--- config.mk ---
export PLATFORM = asap7
export DESIGN_NAME = eeg_fsm_p300
export DESIGN_NICKNAME = d
export VERILOG_FILES = /design/src/rtl/eeg_p300_pkg.sv /design/src/rtl/eeg_window_timer.sv /design/src/rtl/eeg_fsm_p300.sv
export SDC_FILE = /design/constraint.sdc
export NUM_CORES = 1
export LEC_CHECK = 0
export ABC_AREA = 1
export BUFFER_PORTS_ARGS = -buffer_cell BUFx2_ASAP7_75t_R
export CORE_UTILIZATION = 58
export CORNER = BC
export DETAILED_ROUTE_END_ITERATION = 7
export PLACE_DENSITY_LB_ADDON = 0.3
export SYNTH_ARGS = -nofsm -noshare
export SYNTH_HDL_FRONTEND = slang
export SYNTH_SLANG_ARGS = --single-unit
--- constraint.sdc ---
# times in ps, capacitances in fF
create_clock -name clk -period 210 [get_ports clk]
set_input_delay 10.5 -clock clk [delete_from_list [all_inputs] [get_ports clk]]
set_output_delay 10.5 -clock clk [all_outputs]
set_load 0.5 [all_outputs]
--- src/rtl/eeg_p300_pkg.sv ---
// Shared types and default tuning for the P300 detector.
// Latency: n/a (types and constants only).
// Backpressure: n/a.
package eeg_p300_pkg;

  // Detector phases; WAIT_BASE is the refractory state entered after a timeout.
  typedef enum logic [2:0] {
    IDLE,
    RISING,
    PEAK,
    FALLING,
    WAIT_BASE
  } state_t;

  // Default thresholds (unsigned 8-bit sample units) and phase windows (cycles).
  localparam int unsigned BASE_TH_DEF      = 52;
  localparam int unsigned RISE_TH_DEF      = 53;
  localparam int unsigned PEAK_TH_DEF      = 70;
  localparam int unsigned RISE_TIMEOUT_DEF = 250;
  localparam int unsigned FALL_TIMEOUT_DEF = 250;
  localparam int unsigned CNT_W_DEF        = 9;

endpackage

--- src/rtl/eeg_window_timer.sv ---
// Phase window counter: clear / enable / saturating count, flags the last cycle of the window.
// Latency: count updates on the clock edge; expired is combinational from the count.
// Backpressure: none; controlled every cycle by the owning FSM.
module eeg_window_timer #(
  parameter int unsigned CNT_W = 9
) (
  input  logic             clk,
  input  logic             reset,
  input  logic             i_clr,
  input  logic             i_en,
  input  logic [CNT_W-1:0] i_limit,
  output logic             o_expired
);

  logic [CNT_W-1:0] r_count;

  // Count up while enabled, hold at all-ones instead of wrapping; clear wins over enable.
  always_ff @(posedge clk) begin
    if (!reset) begin
      r_count <= '0;
    end else if (i_clr) begin
      r_count <= '0;
    end else if (i_en && (r_count != {CNT_W{1'b1}})) begin
      r_count <= r_count + 1'b1;
    end
  end

  assign o_expired = (r_count == (i_limit - 1'b1));

endmodule

--- src/rtl/eeg_fsm_p300.sv ---
// Streaming P300 detector: baseline -> rise -> peak -> fall -> baseline sets a sticky flag.
// Latency: detected rises on the edge that samples the returning baseline (1 cycle after it is presented).
// Backpressure: none; one sample is consumed every clock.
module eeg_fsm_p300
  import eeg_p300_pkg::*;
#(
  parameter int unsigned BASE_TH      = BASE_TH_DEF,
  parameter int unsigned RISE_TH      = RISE_TH_DEF,
  parameter int unsigned PEAK_TH      = PEAK_TH_DEF,
  parameter int unsigned RISE_TIMEOUT = RISE_TIMEOUT_DEF,
  parameter int unsigned FALL_TIMEOUT = FALL_TIMEOUT_DEF,
  parameter int unsigned CNT_W        = CNT_W_DEF
) (
  input  logic       clk,
  input  logic       reset,
  input  logic [7:0] eeg_signal,
  output logic       detected
);

  localparam logic [7:0]       LP_BASE_TH  = 8'(BASE_TH);
  localparam logic [7:0]       LP_RISE_TH  = 8'(RISE_TH);
  localparam logic [7:0]       LP_PEAK_TH  = 8'(PEAK_TH);
  localparam logic [CNT_W-1:0] LP_RISE_LIM = CNT_W'(RISE_TIMEOUT);
  localparam logic [CNT_W-1:0] LP_FALL_LIM = CNT_W'(FALL_TIMEOUT);

  state_t           r_state;
  logic             r_detected;

  logic             w_base;
  logic             w_rise;
  logic             w_peak;
  logic             w_expired;
  logic             w_cnt_en;
  logic             w_cnt_clr;
  logic [CNT_W-1:0] w_limit;

  assign w_base = (eeg_signal <= LP_BASE_TH);
  assign w_rise = (eeg_signal >= LP_RISE_TH);
  assign w_peak = (eeg_signal >= LP_PEAK_TH);

  // The counter only advances on a RISING/FALLING self-loop; every other
  // outcome (including self-loops in states that have no window) clears it,
  // so each timed phase starts counting from zero.
  assign w_limit   = (r_state == FALLING) ? LP_FALL_LIM : LP_RISE_LIM;
  assign w_cnt_en  = ((r_state == RISING) || (r_state == FALLING)) &&
                     !w_peak && !w_base && !w_expired;
  assign w_cnt_clr = !w_cnt_en;

  eeg_window_timer #(
    .CNT_W (CNT_W)
  ) u_timer (
    .clk       (clk),
    .reset     (reset),
    .i_clr     (w_cnt_clr),
    .i_en      (w_cnt_en),
    .i_limit   (w_limit),
    .o_expired (w_expired)
  );

  // Pattern FSM with the sticky detect flag; branch order is the per-state priority.
  always_ff @(posedge clk) begin
    if (!reset) begin
      r_state    <= IDLE;
      r_detected <= 1'b0;
    end else begin
      unique case (r_state)
        IDLE: begin
          if (w_rise) begin
            r_state    <= RISING;
            r_detected <= 1'b0;
          end
        end
        RISING: begin
          if (w_peak)         r_state <= PEAK;
          else if (w_base)    r_state <= IDLE;
          else if (w_expired) r_state <= WAIT_BASE;
        end
        PEAK: begin
          if (w_peak)      r_state <= PEAK;
          else if (w_base) r_state <= IDLE;
          else             r_state <= FALLING;
        end
        FALLING: begin
          if (w_base) begin
            r_state    <= IDLE;
            r_detected <= 1'b1;
          end else if (w_peak) begin
            r_state <= PEAK;
          end else if (w_expired) begin
            r_state <= WAIT_BASE;
          end
        end
        WAIT_BASE: begin
          if (w_base) r_state <= IDLE;
        end
        default: begin
          r_state <= IDLE;
        end
      endcase
    end
  end

  assign detected = r_detected;

endmodule

==> flow_metrics.tcl, run 1 <==
set metrics [dict create \
    status "finished clean" \
    htree_num_levels 1 \
    grt_use_m2 0.140 \
    syn_area_per_cell_um2 0.120 \
    synth_flop_cell "DFFHQNx1" \
    timing.final.ws_setup_ps 29.0 \
    critPathCaptureType "register" \
    vias_per_cell 5.47 \
    period_needed_ps 181 \
    yosysSeqAreaShare 0.247 \
    max_slew_margin 0.814 \
    hold_violations 0 \
    fp.dieW_um 7.14 \
    fin_worst_skew_ps 2.29 \
    p_per_area_mw_per_mm2 13300 \
    hold_ws_ps 2.22 \
    final-setup-viol-count 0 \
    cp_slowest_stage_delay_ps 52 \
    layout-drive-gt1-share 0.364 \
    grt_pass1_wl_um 406 \
    diodes 0 \
    cts_tree "done" \
    cts_sinks 13 \
    rsz0062_at_grt "no" \
    p_leak_nw 10.8 \
    ys_warn_count 1 \
    fp.coreArea_um2 24.7 \
    die_h_um 7.14 \
    fp.dieArea_um2 51.0 \
    syn-instance-count 128 \
    grt_pass1_vias 1019 \
    ioPinCount 11 \
    cp_cell_sequence "INVx2, NOR2x1, INVx1, NOR2x1, AOI21x1, AND3x4, INVx4, AOI21x1" \
    post-place-ws_ps 27.2 \
    period_share 0.862 \
    dpl_cell_area_um2 17.1 \
    grt_overflow 0 \
    maxCapViolCount 0 \
    cts_setup_buffers 0 \
    synth_area_um2 15.3 \
    vias 979 \
    post_cts_resized 0 \
    synth_nets 138 \
    drt_iter0_drc 12 \
    ctsLongestPathBuffers 2 \
    postCtsHoldBufs 1 \
    total_power_mw 0.235 \
    fin_nets 154 \
    yosys.area.top_type "DFFHQNx1" \
    finalWirelength_um 221 \
    synth_common_cells "NAND2x1 (21), INVx1 (15), DFFHQNx1 (13)" \
    ir_drop_v 0.00791 \
    worstHoldPathType "primary input to register" \
    critPathSlowestCell "DFFHQNx1" \
    design_area_um2 17.6 \
    grt-busiest-layer "M2" \
    synthToLayoutAreaGrowth_pct 15.0 \
    dr.pass1.iters 2 \
    gp_congestion 0.494 \
    path_class "register to register" \
    synthDominantCellAreaShare 0.247 \
    drc 0 \
    drtAntennaViolNets 0 \
    clk_pin_slew_ps 20 \
    crit_path_start_kind "register" \
    use_m3 0.123 \
    final.fill_count 143 \
    num_rows 18 \
    start_util 0.622 \
    critPathArrivalTime_ps 204 \
    io_buffers 10 \
    fin_tns_setup_ps 0 \
    use_m4 0.0199 \
    drv_slew 0 \
    worst_slew_pin_slew_ps 59.6 \
    hpwl_um 186 \
    yosysUniqueCellTypes 24 \
    numCtsBuffers 3 \
    synthTopCellsByArea "DFFHQNx1 (25%), NAND2x1 (12%), AOI21x1 (8.4%)" \
    grt_max_degree 9 \
    fmax_mhz 5520 \
    synthArstFlopShare 0 \
    clock_latency_ps 32 \
    cts.root.buffer_cell "BUFx2" \
    crit_required_ps 233 \
    yosys.cell_count.top_type "NAND2x1" \
    critical_path.max_fanout 5 \
    avgRoutedWirePerCell_um 1.23 \
    yosys_register_bits 13 \
    track_usage 0.0617 \
]
-- worst paths after layout --
check | cells past startpoint | startpoint | slack, ps | end
worst max-delay path | 8 | u_timer.r_count[1]$_SDFFE_PN0P_ | 29 | u_timer.r_count[3]$_SDFFE_PN0P_
worst min-delay path | 3 | reset | 2 | detected$_SDFFE_PN0P_
worst min register to register | 1 | u_timer.r_count[7]$_SDFFE_PN0P_ | 42 | u_timer.r_count[7]$_SDFFE_PN0P_
worst max register to register | 8 | u_timer.r_count[1]$_SDFFE_PN0P_ | 29 | u_timer.r_count[3]$_SDFFE_PN0P_
-- layout make-up --
cell class / count / area, µm² / share of cell area
well taps: 36 / 1.05 / 0.0595
clock buffers: 4 / 0.452 / 0.0256
flip-flops and latches: 13 / 3.79 / 0.215
repair buffers: 11 / 0.802 / 0.0455
inverters: 22 / 1.11 / 0.0628
multi-input cells: 93 / 10.4 / 0.592
-- per-layer routing --
layer,routed length (µm),vias to the layer above,share of wire
M1,-,430,-
M2,90,503,0.41
M3,107,36,0.48
M4,16,10,0.072
M5,6,0,0.027
M6,0,0,0
M7,0,-,0
-- cell usage in the layout (no fill, tap or decap), types with 2 or more instances in the layout --
master and n:
XOR2x2 4, INVx2 5, DFFHQNx1 13, AND3x1 6
OA21x2 4, INVx1 15, OAI21x1 6, NAND3x1 2
NOR2x1 12, BUFx2 14, NAND2x1 21, NOR2x2 8
AO21x1 3, AND2x2 7, AOI21x1 11, NAND3x2 2
-- worst max-delay path: cells and delay by family (launching register included) --
kind	cells	cell delay [ps]
AOI/OAI and AO/OA	2	28
buffers and inverters	3	34
DFF	1	52
and+or+nand+nor	3	55
-- flip-flops by register name, summed over array words and instances (netlist names) --
register and flops:
detected 1, u_timer.r_count 9, r_state 3
-- report_power, final --
part | total [mW] | switching, mW | internal (mW)
clock network | 0.0857 | 0.0344 | 0.0513
logic | 0.0496 | 0.0306 | 0.0190
registers | 0.0997 | 0.00348 | 0.0962
-- stage by stage --
step	std cells	utilization
global route	179	0.715
CTS	179	0.715
detailed placement	174	0.694
floorplan	128	-
finish	179	0.715
global placement	174	0.694
-- logic make-up (layout without fill, tap and decap cells) --
family,count (synthesis),in the layout,share of synthesized area
xor gates and xnor gates,4,4,0.0418
and+or+nand+nor,63,63,0.447
buffers and inverters,22,37,0.0722
AOI/OAI and AO/OA,26,26,0.192
DFF,13,13,0.247
(Power assumes the default switching activity.)
==> inputs of run 2 (changes only) <==
--- a/config.mk
+++ b/config.mk
@@ -5,12 +5,12 @@
 export SDC_FILE = /design/constraint.sdc
 export NUM_CORES = 1
 export LEC_CHECK = 0
-export ABC_AREA = 1
 export BUFFER_PORTS_ARGS = -buffer_cell BUFx2_ASAP7_75t_R
-export CORE_UTILIZATION = 58
+export CORE_UTILIZATION = 48
 export CORNER = BC
 export DETAILED_ROUTE_END_ITERATION = 7
 export PLACE_DENSITY_LB_ADDON = 0.3
+export REMOVE_ABC_BUFFERS = 1
 export SYNTH_ARGS = -nofsm -noshare
 export SYNTH_HDL_FRONTEND = slang
 export SYNTH_SLANG_ARGS = --single-unit
==> run 2 against run 1 <==
Net effect: final area fell by 22%; final cell count fell by 19%; area after synthesis fell by 25%; critical path type unchanged; largest power group unchanged; first-iteration DRC count rose by 75%; highest routed layer unchanged; clock power fell by 36%; hold slack improved by 1.1 ps; via count fell by 10%; clock-buffer cell count did not move; critical endpoint is now u_timer.r_count[5]$_SDFFE_PN0P_; power fell by 25%; global-route usage fell by 1.1 points; clock skew fell by 0.52 ps.
==> flow_metrics.tcl, run 2 <==
set metrics [dict create \
    status "finished clean" \
    critPathCaptureType "register" \
    vias_per_cell 6.08 \
    fmax_mhz 5130 \
    num_rows 17 \
    postCtsHoldBufs 1 \
    fin_tns_setup_ps 0 \
    rsz0062_at_grt "no" \
    ir_drop_v 0.00466 \
    p_per_area_mw_per_mm2 12900 \
    final_cell_mix "BUFx2 (15), DFFHQNx1 (13), INVx1 (11), AND2x2 (10)" \
    numCtsBuffers 3 \
    ctsLongestPathBuffers 2 \
    hpwl_um 154 \
    period_needed_ps 195 \
    fin_worst_skew_ps 1.78 \
    fp.dieArea_um2 47.7 \
    synthAdderAreaFrac 0 \
    yosys.area.top_type "DFFHQNx1" \
    synthTopCellsByArea "DFFHQNx1 (33%), AND2x2 (7.6%), OA211x2 (5.0%)" \
    track_usage 0.0506 \
    wl_m4_um 15 \
    htree_num_levels 1 \
    top_register "u_timer.r_count" \
    worst_slew_pin_slew_ps 38.9 \
    start_util 0.518 \
    clk_pin_slew_ps 17 \
    cts_sinks 13 \
    finalWirelength_um 186 \
    synth_area_um2 11.6 \
    ioPinCount 11 \
    avgRoutedWirePerCell_um 1.28 \
    period_share 0.929 \
    crit_required_ps 240 \
    clock_latency_ps 30 \
    critical_path.max_fanout 11 \
    worstHoldPathType "primary input to register" \
    drtAntennaViolNets 0 \
    synth-simple-area-share 0.382 \
    synth_flop_cell "DFFHQNx1" \
    critPathSlowestCell "DFFHQNx1" \
    syn-instance-count 95 \
    synth_common_cells "DFFHQNx1 (13), INVx1 (11), AND2x2 (10)" \
    post-place-ws_ps 13.6 \
    dpl_cell_area_um2 13.3 \
    yosys.cell_count.top_type "DFFHQNx1" \
    yosys_register_bits 13 \
    synth-compound-area-share 0.194 \
    diodes 0 \
    multi_input_area_um2 7.14 \
    fp.coreArea_um2 22.3 \
    cts_tree "done" \
    vias 881 \
    synthDominantCellAreaShare 0.328 \
    io_buffers 10 \
    yosysUniqueCellTypes 25 \
    yosysSeqAreaShare 0.328 \
    cp_slowest_stage_delay_ps 44 \
    path_class "register to register" \
    syn_area_per_cell_um2 0.122 \
    grt_pass1_wl_um 318 \
    design_area_um2 13.7 \
    fp.dieW_um 6.91 \
    max_slew_margin 0.879 \
    grt_pass1_vias 838 \
    cp_cell_sequence "OR3x2, OR5x1, OA211x2, AND2x2, AND2x2" \
    hold_violations 0 \
    crit_path_start_kind "register" \
    grt_overflow 0 \
    maxCapViolCount 0 \
    final.fill_count 116 \
    synthToLayoutAreaGrowth_pct 18.3 \
    layout-drive-gt1-share 0.468 \
    synth_comb_area_leader "simple AND/OR/NAND/NOR gates" \
    crit_path_frequent_cell "AND2x2" \
    fin_nets 122 \
    critPathArrivalTime_ps 225 \
    largest_register_ffs 9 \
    cts.root.buffer_cell "BUFx2" \
    final-setup-viol-count 0 \
    cts_setup_buffers 0 \
    drc 0 \
    gp_congestion 0.489 \
    synthArstFlopShare 0 \
    drt_iter0_drc 21 \
    wl_m2_um 64 \
    ys_warn_count 1 \
    p_leak_nw 8.75 \
    final_common_cell "BUFx2" \
    regArea_um2 3.79 \
    timing.final.ws_setup_ps 14.9 \
    dr.pass1.iters 2 \
    drv_slew 0 \
    synth_xor_xnor_area_share 0.0416 \
    wl_m3_um 101 \
    grt_max_degree 12 \
    post_cts_resized 0 \
    die_h_um 6.91 \
]
## run 2: cell type report
type                            instances  area share
Timing Repair Buffer                   13      0.0714
Multi-Input combinational cell         70       0.522
Tap cell                               34      0.0725
Sequential cell                        13       0.277
Inverter                               11      0.0352
Clock buffer                            4      0.0213
## run 2: worst max-delay path: cells and delay by family (launching register included)
family / cells / cell delay, ps
AOI/OAI and AO/OA: 1 / 40
and+or+nand+nor: 4 / 109
DFF: 1 / 44
## run 2: report_power, final
part           leakage (nW)  internal [mW]  switching (mW)
clock network         0.174         0.0253          0.0295
registers              2.14         0.0960         0.00333
logic                  6.44         0.0130         0.00964
## run 2: logic make-up (layout without fill, tap and decap cells)
logic type | count (synthesis) | after routing
buf+inv | 12 | 28
simple gates | 47 | 47
compound gates | 20 | 20
xor+xnor | 3 | 3
flops | 13 | 13
## run 2: metal layers
metal | global-route usage | up-vias | share of wire
M4 | 0.0214 | 10 | 0.081
M6 | 0 | 0 | 0
M5 | 0.0158 | 0 | 0.027
M7 | 0 | - | 0
M1 | - | 364 | -
M3 | 0.112 | 56 | 0.54
M2 | 0.0949 | 451 | 0.34
## run 2: worst paths after layout
path | slack [ps] | endpoint | startpoint | cells past startpoint
setup / recovery | 15 | u_timer.r_count[5]$_SDFFE_PN0P_ | u_timer.r_count[4]$_SDFFE_PN0P_ | 5
setup reg to reg | 15 | u_timer.r_count[5]$_SDFFE_PN0P_ | u_timer.r_count[4]$_SDFFE_PN0P_ | 5
hold reg to reg | 49 | u_timer.r_count[8]$_SDFFE_PN0P_ | u_timer.r_count[8]$_SDFFE_PN0P_ | 2
hold / removal | 3 | r_state[2]$_SDFFE_PN0P_ | reset | 3
## run 2: stage by stage
step | hold slack, ps | instances | power [mW] | util
floorplan | 10.7 | 94 | 0.118 | -
global placement | 25.4 | 140 | 0.125 | 0.597
detailed placement | 25.4 | 140 | 0.125 | 0.597
CTS | 2.86 | 145 | 0.178 | 0.613
global route | 2.13 | 145 | 0.182 | 0.613
finish | 3.34 | 145 | 0.177 | 0.613
==> inputs of run 3 (changes only) <==
--- a/config.mk
+++ b/config.mk
@@ -5,6 +5,7 @@
 export SDC_FILE = /design/constraint.sdc
 export NUM_CORES = 1
 export LEC_CHECK = 0
+export ABC_AREA = 1
 export BUFFER_PORTS_ARGS = -buffer_cell BUFx2_ASAP7_75t_R
 export CORE_UTILIZATION = 48
 export CORNER = BC
==> run 3 against run 2 <==
Net effect: final area is 30% higher; die area rose by 23%; critical path depth rose by 2; fmax grew 8.5%; global-route usage grew 0.17 points.
==> flow_metrics.tcl, run 3 (synthesis gave the netlist of run 1 again) <==
set metrics [dict create \
    track_usage 0.0522 \
    maxCapViolCount 0 \
    io_buffers 10 \
    fp.dieW_um 7.65 \
    rsz0062_at_grt "no" \
    layout.cells.non_filler 183 \
    crit_path_frequent_cell "NOR2x2" \
    grt_max_degree 9 \
    total_power_mw 0.235 \
    fmax_mhz 5560 \
    p_leak_nw 10.8 \
    critPathCaptureType "register" \
    crit_required_ps 234 \
    cts_setup_buffers 0 \
    clock_latency_ps 32 \
    htree_num_levels 1 \
    ctsLongestPathBuffers 2 \
    cp_cell_sequence "NOR2x2, AND3x2, AND2x4, NAND2x2, NAND3x2, OAI21x1, NOR2x2" \
    max_slew_margin 0.811 \
    cp_slowest_stage_delay_ps 52 \
    fin_worst_skew_ps 2.37 \
    vias 992 \
    hold_violations 0 \
    finalWirelength_um 222 \
    drtAntennaViolNets 0 \
    final-setup-viol-count 0 \
    vias_per_cell 5.42 \
    grt_pass1_vias 1004 \
    ir_drop_v 0.00951 \
    fp.dieArea_um2 58.6 \
    min-delay-start "reset" \
    critical_path.max_fanout 7 \
    gp_congestion 0.465 \
    critPathTopFamily "simple AND/OR/NAND/NOR gates" \
    avgRoutedWirePerCell_um 1.21 \
    diodes 0 \
    period_needed_ps 180 \
    hold_ws_ps 2.69 \
    fin_nets 154 \
    status "finished clean" \
    drv_slew 0 \
    die_h_um 7.65 \
    critPathLaunch "u_timer.r_count[0]$_SDFFE_PN0P_" \
    dr.pass1.iters 4 \
    numCtsBuffers 3 \
    period_share 0.856 \
    grt_overflow 0 \
    r2r_start "u_timer.r_count[0]$_SDFFE_PN0P_" \
    num_rows 20 \
    place_inst 178 \
    crit_path_start_kind "register" \
    start_util 0.506 \
    critPathSlowestCell "DFFHQNx1" \
    path_class "register to register" \
    synthToLayoutAreaGrowth_pct 15.8 \
    p_per_area_mw_per_mm2 13300 \
    cts_sinks 13 \
    clk_pin_slew_ps 20 \
    final_common_cell "NAND2x1" \
    worstHoldPathType "primary input to register" \
    final_cell_mix "NAND2x1 (21), INVx1 (15), BUFx2 (14), DFFHQNx1 (13), NOR2x1 (12)" \
    path_buf_inv 0 \
    critPathArrivalTime_ps 204 \
    grt_pass1_wl_um 402 \
    layout-drive-gt1-share 0.364 \
    hpwl_um 189 \
    cts_tree "done" \
    drt_iter0_drc 8 \
    fp.coreArea_um2 30.3 \
    cts.root.buffer_cell "BUFx2" \
    ioPinCount 11 \
    largest_register_ffs 9 \
    drc 0 \
    worst_slew_pin_slew_ps 60.4 \
    top_register "u_timer.r_count" \
    fin_tns_setup_ps 0 \
    fin_util 0.586 \
]
-- run 3: path summary, 6_finish.rpt --
kind,endpoint,slack [ps],depth (start not counted)
max,u_timer.r_count[2]$_SDFFE_PN0P_,30,7
min,detected$_SDFFE_PN0P_,3,3
max reg2reg,u_timer.r_count[2]$_SDFFE_PN0P_,30,7
min reg2reg,u_timer.r_count[7]$_SDFFE_PN0P_,41,1
-- run 3: worst reg2reg max path, delay by kind of cell, from the launching register on --
family | cells | stage delay (ps)
AOI/OAI and AO/OA | 1 | 15
DFF | 1 | 52
and+or+nand+nor | 6 | 105
-- run 3: layout make-up --
class	count	area (µm²)
Fill cell	174	12.6
Sequential cell	13	3.79
Inverter	22	1.11
Timing Repair Buffer	11	0.802
Tap cell	40	1.17
Multi-Input combinational cell	93	10.4
Clock buffer	4	0.452
-- run 3: routing by layer --
layer | wire, µm | vias up | GRT usage
M7 | 0 | - | 0
M6 | 0 | 0 | 0
M5 | 8 | 0 | 0.0166
M4 | 14 | 13 | 0.0170
M3 | 105 | 32 | 0.101
M2 | 93 | 517 | 0.120
M1 | - | 430 | -
-- run 3: where the power goes --
group	leakage, nW	internal (mW)	switching, mW
clock network	0.359	0.0513	0.0348
registers	2.14	0.0962	0.00344
logic	8.28	0.0190	0.0306
-- run 3: repair_timing --
action,in CTS,in global routing
hold buffers,1,0
endpoints found under the hold margin,3,0
setup endpoints to repair,0,0
resized for setup,0,0
-- run 3: metrics by stage --
step,setup WS (ps),cell area (µm²)
floorplan,35.7,15.3
global placement,30.6,17.2
detailed placement,27.3,17.2
CTS,30.6,17.8
global route,24.9,17.8
finish,30.3,17.8
